===== src/rtl/otp_decrypt_stream.sv =====
// Stream OTP decryptor: regenerates the 64-bit LFSR keystream per accepted word
// and emits ~cipher ^ key through a two-stage registered pipeline with backpressure.
module otp_decrypt_stream #(
   parameter logic [63:0] SEED  = 64'h0000_0000_0000_0001,
   parameter int          CNT_W = 32
) (
   input  logic             clk,
   input  logic             rst,
   input  logic             resync,
   input  logic             in_valid,
   output logic             in_ready,
   input  logic [63:0]      cipher,
   output logic             out_valid,
   input  logic             out_ready,
   output logic [63:0]      plain,
   output logic [CNT_W-1:0] word_cnt
);

   localparam logic [CNT_W-1:0] CNT_ONE = {{(CNT_W-1){1'b0}}, 1'b1};

   logic [63:0]      lfsr_q, lfsr_d;
   logic [63:0]      s1_data_q, s1_data_d;
   logic             s1_vld_q, s1_vld_d;
   logic [63:0]      s2_data_q, s2_data_d;
   logic             s2_vld_q, s2_vld_d;
   logic [CNT_W-1:0] cnt_q, cnt_d;

   logic s2_free, s1_free, accept, move, deliver;

   assign s2_free  = !s2_vld_q || out_ready;
   assign s1_free  = !s1_vld_q || s2_free;
   assign in_ready = s1_free && !resync;
   assign accept   = in_valid && in_ready;
   assign move     = s1_vld_q && s2_free;
   assign deliver  = s2_vld_q && out_ready;

   always_comb begin
      lfsr_d    = lfsr_q;
      s1_data_d = s1_data_q;
      s1_vld_d  = s1_vld_q;
      s2_data_d = s2_data_q;
      s2_vld_d  = s2_vld_q;
      cnt_d     = cnt_q;

      if (resync) begin
         // Realign the keystream and drop anything in flight, including a
         // word leaving s2 this cycle.
         lfsr_d   = SEED;
         s1_vld_d = 1'b0;
         s2_vld_d = 1'b0;
         cnt_d    = '0;
      end else begin
         if (accept)
            lfsr_d = {lfsr_q[62:0], lfsr_q[63] ^ lfsr_q[62] ^ lfsr_q[60] ^ lfsr_q[59]};

         // Stage 1: data only loads on accept so plain never picks up junk.
         if (s1_free) begin
            s1_vld_d = accept;
            if (accept)
               s1_data_d = ~cipher ^ lfsr_q;
         end

         // Stage 2
         if (move) begin
            s2_vld_d  = 1'b1;
            s2_data_d = s1_data_q;
         end else if (out_ready) begin
            s2_vld_d = 1'b0;
         end

         if (deliver)
            cnt_d = cnt_q + CNT_ONE;
      end
   end

   always_ff @(posedge clk or negedge rst) begin
      if (!rst) begin
         lfsr_q    <= SEED;
         s1_data_q <= '0;
         s1_vld_q  <= 1'b0;
         s2_data_q <= '0;
         s2_vld_q  <= 1'b0;
         cnt_q     <= '0;
      end else begin
         lfsr_q    <= lfsr_d;
         s1_data_q <= s1_data_d;
         s1_vld_q  <= s1_vld_d;
         s2_data_q <= s2_data_d;
         s2_vld_q  <= s2_vld_d;
         cnt_q     <= cnt_d;
      end
   end

   assign out_valid = s2_vld_q;
   assign plain     = s2_data_q;
   assign word_cnt  = cnt_q;

endmodule


===== config.mk =====
export PLATFORM = asap7
export DESIGN_NAME = otp_decrypt_stream
export DESIGN_NICKNAME = d
export VERILOG_FILES = /design/src/rtl/otp_decrypt_stream.sv
export SDC_FILE = /design/constraint.sdc
export NUM_CORES = 1
export LEC_CHECK = 0
export BUFFER_PORTS_ARGS = -buffer_cell BUFx2_ASAP7_75t_R
export CORE_ASPECT_RATIO = 0.6
export CORE_MARGIN = 2.5
export CORE_UTILIZATION = 45
export CORNER = WC
export DETAILED_ROUTE_END_ITERATION = 10
export GPL_TIMING_DRIVEN = 0
export PLACE_DENSITY = 0.67
export SLEW_MARGIN = 20
export SYNTH_ARGS = -nofsm -noshare
export SYNTH_HDL_FRONTEND = slang
export SYNTH_SLANG_ARGS = --single-unit
export TNS_END_PERCENT = 20

===== constraint.sdc =====
# times in ps, capacitances in fF
create_clock -name clk -period 610 [get_ports clk]
set_input_delay 30.5 -clock clk [delete_from_list [all_inputs] [get_ports clk]]
set_output_delay 30.5 -clock clk [all_outputs]
set_load 10 [all_outputs]

Word-level counts from Yosys, hierarchy flattened
Index checks and enable logic that the tools add are counted.

storage, ports and cells
  register bits after elaboration = 226
  input port bits = 69
  output and inout bits = 98

cells by class
  add/sub/neg operators = 1
  mux-type cells = 9
  bitwise gates (word level) = 6
  reductions and logical operators = 15

operators with widths
  cell                                                              number
  64-bit 2-to-1 mux                                                 2
  32-bit 2-to-1 mux                                                 2
  64-bit NOT                                                        1
  64-bit XOR                                                        1
  32-bit by 1-bit adder with 32-bit output (second input constant)  1
  2-bit nonzero test                                                3
  1-bit 2-to-1 mux                                                  5
  1-bit logical AND                                                 4
  1-bit logical NOT                                                 3
  3-bit AND reduction                                               1
  3-bit nonzero test                                                1
  1-bit XOR                                                         3
  1-bit logical OR                                                  2
  2-bit AND reduction                                               1
  1-bit NOT                                                         1

Longest topological paths before layout
  depth after elaboration = 7
  mapped depth = 8
  depth with buffers taken out = 5

Worst setup path after synthesis
Ideal clock, no wire load.

  kind = reg-to-reg
  start point = register cnt_q[7], in the netlist word_cnt[7]
  end point = register cnt_q[31], in the netlist word_cnt[31]
  setup time = 35.6 ps
  data arrival time = 442.3 ps
  required time = 574.4 ps
  setup slack = 132.1 ps
  cell stages (with the launch flop) = 7
  buffers on the path = 1
  clock period less this slack = 477.9 ps
  cell sequence = DFFASRHQNx1 > OR4x2 > OR3x1 > BUFx6f > OR5x1 > OR4x1 > NAND2x2

on the way
  cells in the longest elaborated chain, start to end = 3

RTL lines
  element                                   line  source
  start, declared                           26    logic [CNT_W-1:0] cnt_q, cnt_d;
  start signal, assigned                    90    cnt_q <= cnt_d;
  32-bit by 1-bit adder with 32-bit output  72    cnt_d = cnt_q + CNT_ONE;
  32-bit 2-to-1 mux                         71    if (deliver)
  32-bit 2-to-1 mux                         45    if (resync) begin

Every way passes these cells. The select of a mux whose other input is x is not followed.
A chain may end at the register's enable or synchronous reset.

Worst setup path after layout
Same ends and word-level chain as after synthesis.

==> impl_metrics.py <==
metrics = {
    "layout": {
        "multi_input_area_um2": 62.36,
        "drive_gt1_frac": 0.4005,
        "area_growth_pct": 24.50,
        "final_cell_count_no_fill": 1572,
        "insertedDiodeCount": 0,
        "final_area_um2": 195.2,
        "fill_cells": 1810,
        "seqCellArea_um2": 85.67,
        "final_nets": 1529,
    },
    "sta": {
        "max_slew.worst_pin.slew_ps": 205.9,
        "clock.fmax_mhz": 1962,
        "slew_headroom": 0.3567,
        "setup_viol": 0,
        "finalHoldViolCount": 0,
        "fin_crit_ps": 509.6,
        "finalClockSkew_ps": 10.93,
        "maxSlewViolCount": 0,
        "period_share": 0.8354,
        "holdWs_ps": 2.847,
        "grt_setup_unrepaired": "no",
    },
    "synthesis": {
        "synth.area.top_cells": "DFFASRHQNx1, OA21x2, NAND2x1",
        "synthFlopType": "DFFASRHQNx1",
        "yosys.cell_count.top_type": "DFFASRHQNx1",
        "synth_area_per_cell_um2": 0.1616,
        "ys_seq_elements": 226,
        "syn_area_um2": 156.8,
        "netlist.area_leader.share": 0.5464,
        "synth_cells": 970,
        "async_flop_share": 1.000,
        "synth_top_cell_by_area": "DFFASRHQNx1",
        "yosys_warnings": 1,
        "synthTopCellsByCount": "DFFASRHQNx1, NAND2x1, OA21x2, INVx1, OR3x1",
        "synth.distinct_cells": 25,
        "yosysSeqAreaShare": 0.5464,
    },
    "detailed_routing": {
        "antenna_left": 0,
        "drcViolationCount": 0,
        "wire_per_inst_um": 2.153,
        "dr.first_iter.drc_count": 165,
        "vias": 10490,
        "vias_per_cell": 6.670,
        "finalWirelength_mm": 3.385,
        "first_pass_iters": 4,
    },
    "worst_setup_path": {
        "worstSetupEndpointType": "flip-flop",
        "crit_end": "word_cnt[31]$_DFFE_PN0P_",
        "regToRegSetupSlack_ps": 100,
        "arrival_ps": 592,
        "r2r_end": "word_cnt[31]$_DFFE_PN0P_",
        "critPathLaunchType": "flip-flop",
        "rr_worst_depth": 6,
        "worstSetupStartpoint": "word_cnt[7]$_DFFE_PN0P_",
        "cp_max_fo": 10,
        "crit_type": "reg2reg",
        "r2r-start": "word_cnt[7]$_DFFE_PN0P_",
        "critical_path_required_ps": 692,
    },
    "cts": {
        "clock_path_buffers": 3,
        "clockRootBuffer": "BUFx8",
        "clk_latency_ps": 117,
        "htree_levels": 1,
        "cts-buffers-inserted": 14,
        "clk_pin_slew_ps": 27,
        "cts_resized": 0,
        "cts.sinks": 226,
        "cts_tree": "done",
    },
    "die": {
        "die_area_um2": 566.2,
        "ios": 167,
        "row_count": 52,
        "core_area_um2": 337.4,
        "start_util": 0.4647,
        "dieWidth_um": 29.10,
        "die_y_um": 19.46,
    },
    "status": {
        "run_status": "completed",
    },
    "power_and_ir_drop": {
        "vdd_drop_max_mv": 1.933,
        "powerDensity_mw_per_mm2": 4372,
        "p_leak_nw": 1951,
    },
    "placement": {
        "place_congestion": 0.5389,
        "numPlacedInstances": 1469,
        "placed_cell_area_um2": 183.5,
        "placement.io_buffers": 166,
        "dp_hpwl_mm": 2.544,
    },
    "hold_path": {
        "hp-class": "in2reg",
        "holdCritStartpoint": "cipher[42]",
    },
    "grt": {
        "grt_pass1_wl_mm": 5.194,
        "grt_max_degree": 55,
        "grt_usage": 0.07038,
        "grt_pass1_vias": 9393,
        "grt_overflow": 0,
    },
    "flow_run": {
        "drv_cap": 0,
    },
}
## cells by family (layout without fill, tap and decap cells)
| logic type | Yosys count | after routing | share of synthesized area |
|---|---|---|---|
| AND/OR/NAND/NOR | 294 | 294 | 0.1691 |
| flip-flops | 226 | 226 | 0.5464 |
| buffers and inverters | 158 | 431 | 0.05561 |
| XOR/XNOR | 87 | 87 | 0.08927 |
| other | 1 | 226 | 0.0002790 |
| AO/OA/AOI/OAI | 204 | 204 | 0.1394 |
## per-stage QoR
step                      TNS [ps]    util  power [mW]  setup WS [ps]
final                            0  0.5786      0.8536          100.4
after global routing             0  0.5786      0.8802          92.26
after CTS                        0  0.5773      0.8596          104.7
after detailed placement         0  0.5439      0.5864          109.7
after global placement      -31003  0.5388      0.5846         -338.5
after floorplan                  0       -      0.5287          132.1
## worst max-delay path: stages (launching register included)
cell         delay (ps)
DFFASRHQNx1         119
OR4x2                90
OR3x1                53
BUFx6f               35
OR5x1                83
OR4x1                72
NAND2x2              19
## routing by layer
layer / part of all wire / track usage / wire length [um] / vias to the layer above
M1: - / - / - / 3878
M2: 0.39 / 0.1630 / 1327 / 5880
M3: 0.47 / 0.1377 / 1588 / 578
M4: 0.081 / 0.02049 / 274 / 149
M5: 0.057 / 0.02277 / 194 / 0
M6: 0 / 0 / 0 / 0
M7: 0 / 0 / 0 / -
## timing repair
item / CTS / global route
setup buffers: 0 / 0
hold endpoints to repair: 149 / 6
hold buffers: 73 / 6
## power by group
group	internal (mW)	total (mW)	switching, mW
logic	0.0874	0.250	0.161
clock network	0.149	0.268	0.119
registers	0.315	0.336	0.0202
## worst min-delay path by stage
stage	endpoint	slack [ps]	depth (start not counted)
after floorplan	lfsr_q[0]$_DFFE_PN1P_	-12	0
after global placement	s1_vld_q$_DFFE_PN0P_	77	2
after detailed placement	plain[15]$_DFFE_PN0P_	42	1
after CTS	s1_data_q[48]$_DFFE_PN0P_	0.4	4
after global routing	s1_data_q[38]$_DFFE_PN0P_	0.09	4
final	s1_data_q[42]$_DFFE_PN0P_	3	4
## registers in the layout (all words and copies together), names as in the netlist
name	count
lfsr_q	64
out_valid	1
plain	64
s1_data_q	64
s1_vld_q	1
word_cnt	32
## cell type report
class                      instances  area share
clock buffer                      22     0.02846
timing repair buffer             249      0.1004
sequential                       226      0.4389
tap                              104     0.01554
tie                              226     0.05064
clock inverter                     2    0.002017
buffer                            57     0.02203
multi-input combinational        585      0.3194
inverter                         101     0.02263
## cell usage in the layout (no fill, tap or decap), drive strengths merged
master / n
CKINVDC: 1
INV: 102
AND3: 13
AO21: 1
OR3: 86
OA21: 131
BUF: 328
NOR2: 2
AND2: 21
DFFASRHQN: 226
OR2: 10
AOI21: 1
NAND2: 134
XOR2: 64
OR5: 10
TIEHI: 226
XNOR2: 23
OAI21: 70
OA211: 1
OR4: 18
Power figures use the tool's default switching activity.
